## config.mk

```make
export PLATFORM = ihp-sg13g2
export DESIGN_NAME = rng_arbiter
export DESIGN_NICKNAME = d
export VERILOG_FILES = /design/src/rtl/rng_arbiter.sv
export SDC_FILE = /design/constraint.sdc
export NUM_CORES = 1
export LEC_CHECK = 0
export BUFFER_PORTS_ARGS = -buffer_cell sg13g2_buf_2
export CAP_MARGIN = 20
export CORE_UTILIZATION = 45
export CTS_CLUSTER_DIAMETER = 50
export DETAILED_ROUTE_END_ITERATION = 7
export GPL_TIMING_DRIVEN = 0
export PLACE_DENSITY = 0.79
export SETUP_SLACK_MARGIN = 0.3
export SYNTH_ARGS = -nofsm -noshare
export SYNTH_HDL_FRONTEND = slang
export SYNTH_SLANG_ARGS = --single-unit
```

## constraint.sdc

```tcl
create_clock -name clk -period 0.9 [get_ports clk]
set_input_delay 0.27 -clock clk [delete_from_list [all_inputs] [get_ports clk]]
set_output_delay 0.27 -clock clk [all_outputs]
set_load 0.05 [all_outputs]
```

## src/rtl/rng_arbiter.sv

```systemverilog
// rng_arbiter: two-requester round-robin arbiter that hands out LFSR values.
// Define RNG_FREE_RUN_EN to let the LFSR also advance on every IDLE edge.
module rng_arbiter #(
  parameter int unsigned STEPS = 8,
  parameter logic [7:0]  SEED  = 8'hA5
) (
  input  logic       clk,
  input  logic       rst_n,
  input  logic [1:0] req,
  input  logic       seed_load,
  input  logic [7:0] seed_in,
  output logic [1:0] gnt,
  output logic [7:0] rnd,
  output logic       rnd_valid,
  output logic       busy
);

  typedef enum logic [1:0] {
    IDLE,
    STEP,
    GRANT
  } state_t;

  localparam logic [3:0] LAST = 4'(STEPS);

  state_t     r_state;
  logic [7:0] r_lfsr;
  logic [7:0] r_rnd;
  logic [1:0] r_gnt;
  logic       r_vld;
  logic       r_win;
  logic       r_last;
  logic [3:0] r_cnt;

  logic [7:0] w_next;
  logic [7:0] w_seed;
  logic       w_pick;

  assign w_next = {r_lfsr[6:0],
                   r_lfsr[7] ^ r_lfsr[5] ^ r_lfsr[4] ^ r_lfsr[3]};

  // A zero seed would lock the LFSR, so fall back to SEED.
  assign w_seed = (seed_in == 8'h00) ? SEED : seed_in;

  always_comb begin
    w_pick = 1'b0;
    unique case (1'b1)
      (req == 2'b11): w_pick = ~r_last;
      (req == 2'b10): w_pick = 1'b1;
      default:        w_pick = 1'b0;
    endcase
  end

  always_ff @(posedge clk or negedge rst_n) begin
    if (!rst_n) begin
      r_state <= IDLE;
      r_lfsr  <= SEED;
      r_rnd   <= 8'h00;
      r_gnt   <= 2'b00;
      r_vld   <= 1'b0;
      r_win   <= 1'b0;
      r_last  <= 1'b1;
      r_cnt   <= 4'd0;
    end else begin
      unique case (r_state)
        IDLE: begin
          r_gnt <= 2'b00;
          r_vld <= 1'b0;
          if (seed_load) begin
            r_lfsr <= w_seed;
          end else begin
`ifdef RNG_FREE_RUN_EN
            r_lfsr <= w_next;
`endif
            if (req != 2'b00) begin
              r_state <= STEP;
              r_win   <= w_pick;
              r_cnt   <= 4'd0;
            end
          end
        end
        STEP: begin
          if (r_cnt == LAST) begin
            r_state <= GRANT;
            r_rnd   <= r_lfsr;
            r_gnt   <= r_win ? 2'b10 : 2'b01;
            r_vld   <= 1'b1;
            r_last  <= r_win;
          end else begin
            r_lfsr <= w_next;
            r_cnt  <= r_cnt + 4'd1;
          end
        end
        GRANT: begin
          r_state <= IDLE;
          r_gnt   <= 2'b00;
          r_vld   <= 1'b0;
        end
        default: begin
          r_state <= IDLE;
          r_gnt   <= 2'b00;
          r_vld   <= 1'b0;
        end
      endcase
    end
  end

  assign gnt       = r_gnt;
  assign rnd       = r_rnd;
  assign rnd_valid = r_vld;
  assign busy      = (r_state != IDLE);

endmodule

```

==> results.py, run 1 <==
metrics = {
    "placed_design": {
        "dp_hpwl_mm": 3.11,
        "dp.cells": 152,
        "post-place-ws_ns": -0.277,
        "portBuffers": 24,
        "globalplace.congestion": 0.490,
    },
    "routing": {
        "route.detailed.drc": 0,
        "ant_nets": 0,
        "wl_metal3_mm": 1.74,
        "dr.first_iter.drc_count": 41,
        "drt-total-wl_mm": 4.56,
        "via_per_inst": 5.73,
        "drtPass1Iterations": 4,
        "vias": 1095,
        "wire_per_inst_um": 23.9,
        "metal4_length_um": 94,
        "drt-metal2-wl_mm": 2.73,
    },
    "die": {
        "row_count": 18,
        "die_area_um2": 11600,
        "die_y_um": 108,
        "initial_core_util_pct": 48.5,
        "dieWidth_um": 108,
        "nWellTaps": 0,
        "ioPinCount": 25,
        "core_um2": 4900,
    },
    "finish": {
        "final_cell_mix": "buf_1 (29), buf_8 (17), mux2_1 (17), buf_2 (16), dfrbpq_2 (14)",
        "nNetsFinal": 203,
        "drive_above_1_share_pct": 40.3,
        "diodes": 0,
        "final_common_cell": "buf_1",
        "final_cells": 191,
        "area_delta_synth_final_pct": 42.3,
    },
    "worst_setup_path": {
        "cp-end-kind": "output pin",
        "arrival_ns": 0.74,
        "rr_worst_depth": 7,
        "cp-start-kind": "flip-flop",
        "crit_type": "reg2out",
        "crit_path_max_fanout": 4,
        "required_ns": 0.63,
    },
    "timing": {
        "relSlewSlack_pct": 90.9,
        "slew_violations": 0,
        "rsz0062_at_grt": "yes",
        "fin_ws_ns": -0.106,
        "final_hold_viol_count": 0,
        "fin_crit_sh_pct": 112,
        "drv_fanout": 0,
        "fmax_mhz": 994,
        "worst-slew-pin-transition_ns": 0.229,
        "finClkSkew_ns": 0.00551,
        "finalSetupViolCount": 20,
        "fin_crit_ns": 1.01,
    },
    "grt": {
        "grt_usage_pct": 6.17,
        "grt_max_degree": 9,
        "grt_pass1_wl_mm": 7.58,
        "grt-ovfl-total": 0,
        "grt_antenna_before_repair": 0,
        "first_global_vias": 1143,
    },
    "power_and_ir_drop": {
        "ir_worst_vdd_mv": 7.72,
        "p_per_area_nw_per_um2": 1820,
        "leakagePower_nw": 129,
    },
    "synth": {
        "syn-instance-count": 122,
        "seq_area_frac_synth_pct": 55.7,
        "syn_avg_cell_area_um2": 19.5,
        "synth_seq_cells": 27,
        "ys.flop_type": "dfrbpq_1",
        "synthesis.area_um2": 2380,
        "synth_fp_nets": 135,
        "synth_warnings": 1,
        "ys_types": 25,
    },
    "min_path": {
        "hold_path.class": "in2reg",
        "hold_depth": 3,
    },
    "clocking": {
        "cts_tree": "built",
        "clk_latency_ns": 0.20,
        "cts.reportedPaths.clkPinSlew_ns": 0.05,
        "clock-sinks": 27,
        "cts.htree.levels": 2,
        "numCtsBuffers": 5,
        "cts.path.max_buffers": 2,
        "root_buffer": "buf_4",
    },
    "status": {
        "violations": "setup timing",
        "outcome": "finished with violations",
    },
    "flow_run": {
        "maxCapViolCount": 0,
    },
}
per-stage QoR:
stage / util [%] / instance area (um^2) / hold WS [ns] / TNS [ns] / power, W
floorplan: - / 2450 / 0.264 / -0.302 / 0.00425
global placement: 54.4 / 2670 / 0.269 / -0.895 / 0.00466
detailed placement: 55.3 / 2710 / 0.281 / -3.45 / 0.00476
CTS: 67.7 / 3320 / 0.261 / -1.16 / 0.00607
global route: 69.0 / 3380 / 0.248 / -2.70 / 0.00648
finish: 69.0 / 3380 / 0.268 / -1.18 / 0.00616
cells in the mapped netlist (2+ instances only):
cell type	count	area, um^2
or3_1	2	25.4
xor2_1	2	29.0
dfrbpq_1	27	1320
inv_1	7	38.1
buf_4	2	29.0
nor2_1	9	65.3
nand2_1	11	79.8
a21oi_1	8	72.6
nand2b_1	4	36.3
mux2_1	17	308
nor3_1	3	27.2
a21o_1	5	63.5
xnor2_1	2	29.0
or2_1	2	18.1
o21ai_1	11	99.8
where the power goes:
group	internal, W	switching, W
clock network	0.000234	0.000262
logic	0.00164	0.00126
registers	0.00247	0.000280
total	0.00435	0.00180
path summary, 6_finish.rpt:
check                           startpoint   endpoint  slack, ns
worst min-delay path                req[1]      r_win       0.27
min in group asynchronous            rst_n  r_lfsr[2]       0.39
worst max register to register  r_state[1]     rnd[5]      -0.09
worst max-delay path            r_state[1]       busy      -0.11
max in group asynchronous            rst_n     rnd[5]       0.34
worst min register to register      r_last     r_last       0.29
cell type report:
type | count | area (um^2)
clock inverter | 1 | 5.44
buffer | 5 | 125
inverter | 7 | 45.4
sequential | 27 | 1350
multi-input combinational | 83 | 1000
clock buffer | 7 | 87.1
timing repair buffer | 61 | 766
fill | 212 | 1520
per-layer routing:
metal,vias to the layer above,part of all wire [%],global-route usage [%]
Metal5,-,0,0
Metal4,0,2.1,0
Metal3,24,38,8.43
Metal2,497,60,17.4
Metal1,574,-,-
flip-flops by register name, summed over array words and instances, names as in the netlist:
name,cells
rnd_valid,1
r_lfsr,8
r_state,2
r_cnt,4
gnt,2
r_last,1
r_win,1
rnd,8
kinds of logic (layout without fill, tap and decap cells):
family	Yosys count	after routing	share of synthesized area, %
xor gates and xnor gates	4	4	2.44
DFF	27	27	55.7
AOI/OAI and AO/OA	25	25	10.4
buffers and inverters	12	81	4.51
and+or+nand+nor	37	37	14.0
muxes	17	17	13.0
worst max-delay path, stage by stage, from the launching register on:
cell and delay [ns]:
dfrbpq_2 0.19, buf_2 0.09, or2_2 0.16, buf_8 0.10
what timing repair did:
item | CTS | global route
setup buffers | 24 | 7
pin swaps | 11 | 3
resized for setup | 60 | 4
hold buffers | 0 | 0
setup endpoints to repair | 47 | 39
No activity file was read; power rests on OpenSTA's default activity.
==> run 2: changes to the inputs <==
--- a/config.mk
+++ b/config.mk
@@ -7,11 +7,12 @@
 export LEC_CHECK = 0
 export BUFFER_PORTS_ARGS = -buffer_cell sg13g2_buf_2
 export CAP_MARGIN = 20
+export CORE_MARGIN = 22
 export CORE_UTILIZATION = 45
 export CTS_CLUSTER_DIAMETER = 50
 export DETAILED_ROUTE_END_ITERATION = 7
 export GPL_TIMING_DRIVEN = 0
-export PLACE_DENSITY = 0.79
+export PLACE_DENSITY = 0.74
 export SETUP_SLACK_MARGIN = 0.3
 export SYNTH_ARGS = -nofsm -noshare
 export SYNTH_HDL_FRONTEND = slang
==> results.py, run 2 (same netlist as run 1, synthesis figures left out) <==
metrics = {
    "status": {
        "outcome": "finished with violations",
        "violations": "setup timing",
    },
    "worst_setup_path": {
        "worstSetupStartpoint": "r_cnt[2]",
        "required_ns": 0.97,
        "arrival_ns": 1.06,
        "rr_endpoint": "rnd[7]",
        "slowest_stage": "dfrbpq_1",
        "critPathBufInv": 4,
        "cp_common_cell": "buf_1",
        "cp-end-kind": "flip-flop",
        "crit_type": "reg2reg",
        "r2r_slack_ns": -0.1,
        "path_cells": "or2_2 -> buf_1 -> or3_1 -> buf_8 -> buf_16 -> buf_1 -> o21ai_1",
        "crit_path_max_fanout": 2,
        "cp-start-kind": "flip-flop",
        "r2r-start": "r_cnt[2]",
        "rr_worst_depth": 7,
        "cpPeakStageDelay_ns": 0.19,
        "cp_top_family": "buffers and inverters",
    },
    "die": {
        "ioPinCount": 25,
        "initial_core_util_pct": 45.6,
        "core_um2": 5210,
        "row_count": 19,
        "die_area_um2": 13600,
        "dieWidth_um": 117,
        "die_y_um": 117,
        "nWellTaps": 0,
    },
    "clocking": {
        "cts.reportedPaths.clkPinSlew_ns": 0.05,
        "cts.htree.levels": 2,
        "cts.path.max_buffers": 2,
        "clk_latency_ns": 0.20,
        "clock-sinks": 27,
        "numCtsBuffers": 5,
        "root_buffer": "buf_4",
        "cts_tree": "built",
    },
    "grt": {
        "grt_pass1_wl_mm": 7.23,
        "first_global_vias": 1124,
        "grt_usage_pct": 4.89,
        "grt-ovfl-total": 0,
        "grt_max_degree": 9,
        "grt_antenna_before_repair": 0,
    },
    "timing": {
        "drv_fanout": 0,
        "fin_crit_ns": 0.997,
        "final_hold_viol_count": 0,
        "worst-slew-pin-transition_ns": 0.166,
        "holdWs_ns": 0.278,
        "finClkSkew_ns": 0.00517,
        "slew_violations": 0,
        "fin_crit_sh_pct": 111,
        "rsz0062_at_grt": "yes",
        "fin_ws_ns": -0.0969,
        "fin_tns_setup_ns": -1.69,
        "fmax_mhz": 1000,
        "relSlewSlack_pct": 93.4,
        "finalSetupViolCount": 26,
    },
    "min_path": {
        "worstHoldStart": "req[1]",
        "hold_end": "r_win",
        "hold_depth": 3,
        "hold_path.class": "in2reg",
    },
    "routing": {
        "wire_per_inst_um": 24.6,
        "via_per_inst": 5.73,
        "drtPass1Iterations": 4,
        "dr.first_iter.drc_count": 42,
        "drt-total-wl_mm": 4.72,
        "vias": 1101,
        "ant_nets": 0,
        "route.detailed.drc": 0,
    },
    "power_and_ir_drop": {
        "p_total_w": 0.00609,
        "p_per_area_nw_per_um2": 1820,
        "leakagePower_nw": 147,
        "ir_worst_vdd_mv": 9.60,
    },
    "flow_run": {
        "maxCapViolCount": 0,
    },
    "finish": {
        "nNetsFinal": 204,
        "drive_above_1_share_pct": 40.1,
        "final_cell_mix": "buf_1 (30), buf_2 (20), mux2_1 (17), buf_8 (16), dfrbpq_2 (14)",
        "final_common_cell": "buf_1",
        "final_util_pct": 64.4,
        "area_delta_synth_final_pct": 41.2,
        "diodes": 0,
    },
    "placed_design": {
        "portBuffers": 24,
        "post-place-ws_ns": -0.289,
        "dp_hpwl_mm": 3.24,
        "globalplace.congestion": 0.509,
    },
}
==> run 2: how the worst max path moves through the flow <==
stage / endpoint / cells past startpoint
after floorplan: r_lfsr[5] / 5
after global placement: r_lfsr[7] / 5
after detailed placement: rnd[2] / 7
after CTS: rnd[5] / 7
after global routing: rnd[5] / 7
final: rnd[7] / 7
==> run 2: where the power goes <==
group	internal (W)	switching, W	total (W)
logic	0.00160	0.00124	0.00284
clock network	0.000234	0.000252	0.000486
registers	0.00247	0.000293	0.00277
total	0.00430	0.00178	0.00609
==> run 2: layer usage <==
layer	global-route usage (%)	part of all wire (%)	vias to the layer above	wire length (um)
Metal1	-	-	578	-
Metal3	7.57	42	17	1970
Metal2	12.6	56	506	2650
Metal4	0	2.3	0	107
Metal5	0	0	-	0
==> run 2: final cells by class <==
class                      instances  area [um^2]
fill                             246         1850
sequential                        27         1350
multi-input combinational         83          996
clock buffer                       7         87.1
buffer                             5          123
inverter                           7         49.0
timing repair buffer              62          744
clock inverter                     1         5.44
==> run 2: worst min-delay path, delay by kind of cell <==
kind	cells	cell delay (ns)
AOI/OAI and AO/OA	2	0.10
buffers and inverters	1	0.07
==> run 2: what timing repair did <==
action,CTS,global route
endpoints found under the setup margin,62,39
gates cloned,0,0
setup buffers,23,8
pin swaps,8,5
hold buffers,0,0
gates resized for setup,49,13
==> run 2: stage by stage <==
| step | instances | instance area, um^2 |
|---|---|---|
| 2_1_floorplan | 122 | 2450 |
| 3_3_place_gp | 146 | 2670 |
| 3_5_place_dp | 153 | 2720 |
| 4_1_cts | 184 | 3250 |
| 5_1_grt | 192 | 3350 |
| 6_report | 192 | 3350 |
==> run 3: changes to the inputs <==
--- a/config.mk
+++ b/config.mk
@@ -5,14 +5,14 @@
 export SDC_FILE = /design/constraint.sdc
 export NUM_CORES = 1
 export LEC_CHECK = 0
-export BUFFER_PORTS_ARGS = -buffer_cell sg13g2_buf_2
 export CAP_MARGIN = 20
-export CORE_MARGIN = 22
+export CORE_MARGIN = 18
 export CORE_UTILIZATION = 45
 export CTS_CLUSTER_DIAMETER = 50
 export DETAILED_ROUTE_END_ITERATION = 7
+export DONT_BUFFER_PORTS = 1
 export GPL_TIMING_DRIVEN = 0
-export PLACE_DENSITY = 0.74
+export PLACE_DENSITY = 0.69
 export SETUP_SLACK_MARGIN = 0.3
 export SYNTH_ARGS = -nofsm -noshare
 export SYNTH_HDL_FRONTEND = slang
==> results.py, run 3 (same netlist as run 1, synthesis figures left out) <==
metrics = {
    "routing": {
        "ant_nets": 0,
        "route.detailed.drc": 0,
        "vias": 946,
        "drtPass1Iterations": 4,
        "via_per_inst": 6.35,
        "dr.first_iter.drc_count": 65,
        "wire_per_inst_um": 27.8,
        "drt-total-wl_mm": 4.15,
    },
    "die": {
        "die_y_um": 109,
        "die_area_um2": 11800,
        "core_um2": 4900,
        "nWellTaps": 0,
        "row_count": 18,
        "dieWidth_um": 109,
        "initial_core_util_pct": 48.5,
        "ioPinCount": 25,
    },
    "timing": {
        "drv_fanout": 0,
        "final_hold_viol_count": 0,
        "fin_ws_ns": -0.106,
        "worst-slew-pin-transition_ns": 0.165,
        "relSlewSlack_pct": 93.4,
        "slew_violations": 0,
        "rsz0062_at_grt": "yes",
        "fin_crit_sh_pct": 112,
        "finClkSkew_ns": 0.00600,
        "fmax_mhz": 994,
        "fin_crit_ns": 1.01,
        "finalSetupViolCount": 23,
    },
    "finish": {
        "area_delta_synth_final_pct": 23.7,
        "final_common_cell": "mux2_1",
        "diodes": 0,
        "final_cell_mix": "mux2_1 (17), dfrbpq_2 (16), o21ai_1 (11), buf_1 (11), dfrbpq_1 (11)",
        "final_util_pct": 60.0,
        "nFillCells": 243,
        "final_area_um2": 2940,
        "drive_above_1_share_pct": 35.6,
        "nNetsFinal": 161,
    },
    "worst_setup_path": {
        "cpPeakStageDelay_ns": 0.19,
        "cp-start-kind": "flip-flop",
        "path_cells": "or2_2 -> o21ai_1 -> a21o_1 -> buf_8 -> mux2_1",
        "rr_worst_depth": 5,
        "slowest_stage": "dfrbpq_2",
        "crit_type": "reg2reg",
        "r2r-start": "r_cnt[2]",
        "arrival_ns": 1.09,
        "required_ns": 0.98,
        "r2r_slack_ns": -0.11,
        "crit_path_max_fanout": 8,
        "worstSetupStartpoint": "r_cnt[2]",
        "rr_endpoint": "r_lfsr[5]",
        "cp-end-kind": "flip-flop",
    },
    "grt": {
        "grt_usage_pct": 5.06,
        "grt-ovfl-total": 0,
        "grt_antenna_before_repair": 0,
        "grt_max_degree": 28,
        "grt_pass1_wl_mm": 6.59,
        "first_global_vias": 937,
    },
    "clocking": {
        "clock-sinks": 27,
        "cts.reportedPaths.clkPinSlew_ns": 0.05,
        "root_buffer": "buf_4",
        "cts.path.max_buffers": 2,
        "ctsHoldBuffers": 0,
        "numCtsBuffers": 5,
        "cts_tree": "built",
        "clk_latency_ns": 0.20,
        "cts.htree.levels": 2,
    },
    "placed_design": {
        "dp_hpwl_mm": 2.87,
        "post-place-ws_ns": -0.276,
        "portBuffers": 0,
        "dpl_cell_area_um2": 2460,
        "globalplace.congestion": 0.496,
    },
    "power_and_ir_drop": {
        "p_total_w": 0.00551,
        "p_per_area_nw_per_um2": 1880,
        "leakagePower_nw": 147,
        "ir_worst_vdd_mv": 14.5,
    },
    "status": {
        "outcome": "finished with violations",
        "violations": "setup timing",
    },
    "min_path": {
        "hold_path.class": "in2async",
    },
    "flow_run": {
        "maxCapViolCount": 0,
    },
}
run 3: worst max path at each step:
| stage | end | slack [ns] | depth (start not counted) |
|---|---|---|---|
| after floorplan | r_lfsr[5] | -0.04 | 5 |
| after global placement | r_lfsr[7] | -0.1 | 5 |
| after detailed placement | r_last | -0.28 | 7 |
| after CTS | r_lfsr[4] | -0.09 | 5 |
| after global routing | rnd[2] | -0.16 | 7 |
| final | r_lfsr[5] | -0.11 | 5 |
run 3: through the flow:
stage / setup TNS [ns] / cells / hold slack [ns]
2_1_floorplan: -0.302 / 122 / 0.264
3_3_place_gp: -0.906 / 122 / 0.273
3_5_place_dp: -2.63 / 124 / 0.285
4_1_cts: -1.29 / 147 / 0.176
5_1_grt: -2.71 / 149 / 0.156
6_report: -1.55 / 149 / 0.169
run 3: what timing repair did:
item,in CTS,in global routing
endpoints found under the setup margin,39,39
setup buffers,15,2
gates resized for setup,29,14
pin swaps,9,3
run 3: critical path, delay by kind of cell (launching register included):
kind	cells	cell delay, ns
AOI/OAI and AO/OA	2	0.30
buffers and inverters	1	0.10
DFF	1	0.19
muxes	1	0.16
and+or+nand+nor	1	0.14
run 3: power by group:
group	internal [W]	switching, W
Sequential	0.00249	0.000627
Combinational	0.00115	0.000753
Clock	0.000234	0.000252
Total	0.00388	0.00163
run 3: final cells by class:
cell class | instances | area (um^2) | share of cell area, %
Sequential cell | 27 | 1350 | 46.0
Multi-Input combinational cell | 83 | 992 | 33.8
Clock buffer | 7 | 87.1 | 2.96
Inverter | 7 | 52.6 | 1.79
Clock inverter | 1 | 5.44 | 0.185
Timing Repair Buffer | 19 | 323 | 11.0
Buffer | 5 | 125 | 4.26
run 3: per-layer routing:
layer   up-vias  track usage, %  wire, um
Metal1      487               -         -
Metal2      437            14.0      2370
Metal3       22            7.19      1690
Metal4        0               0        88
Metal5        -               0         0
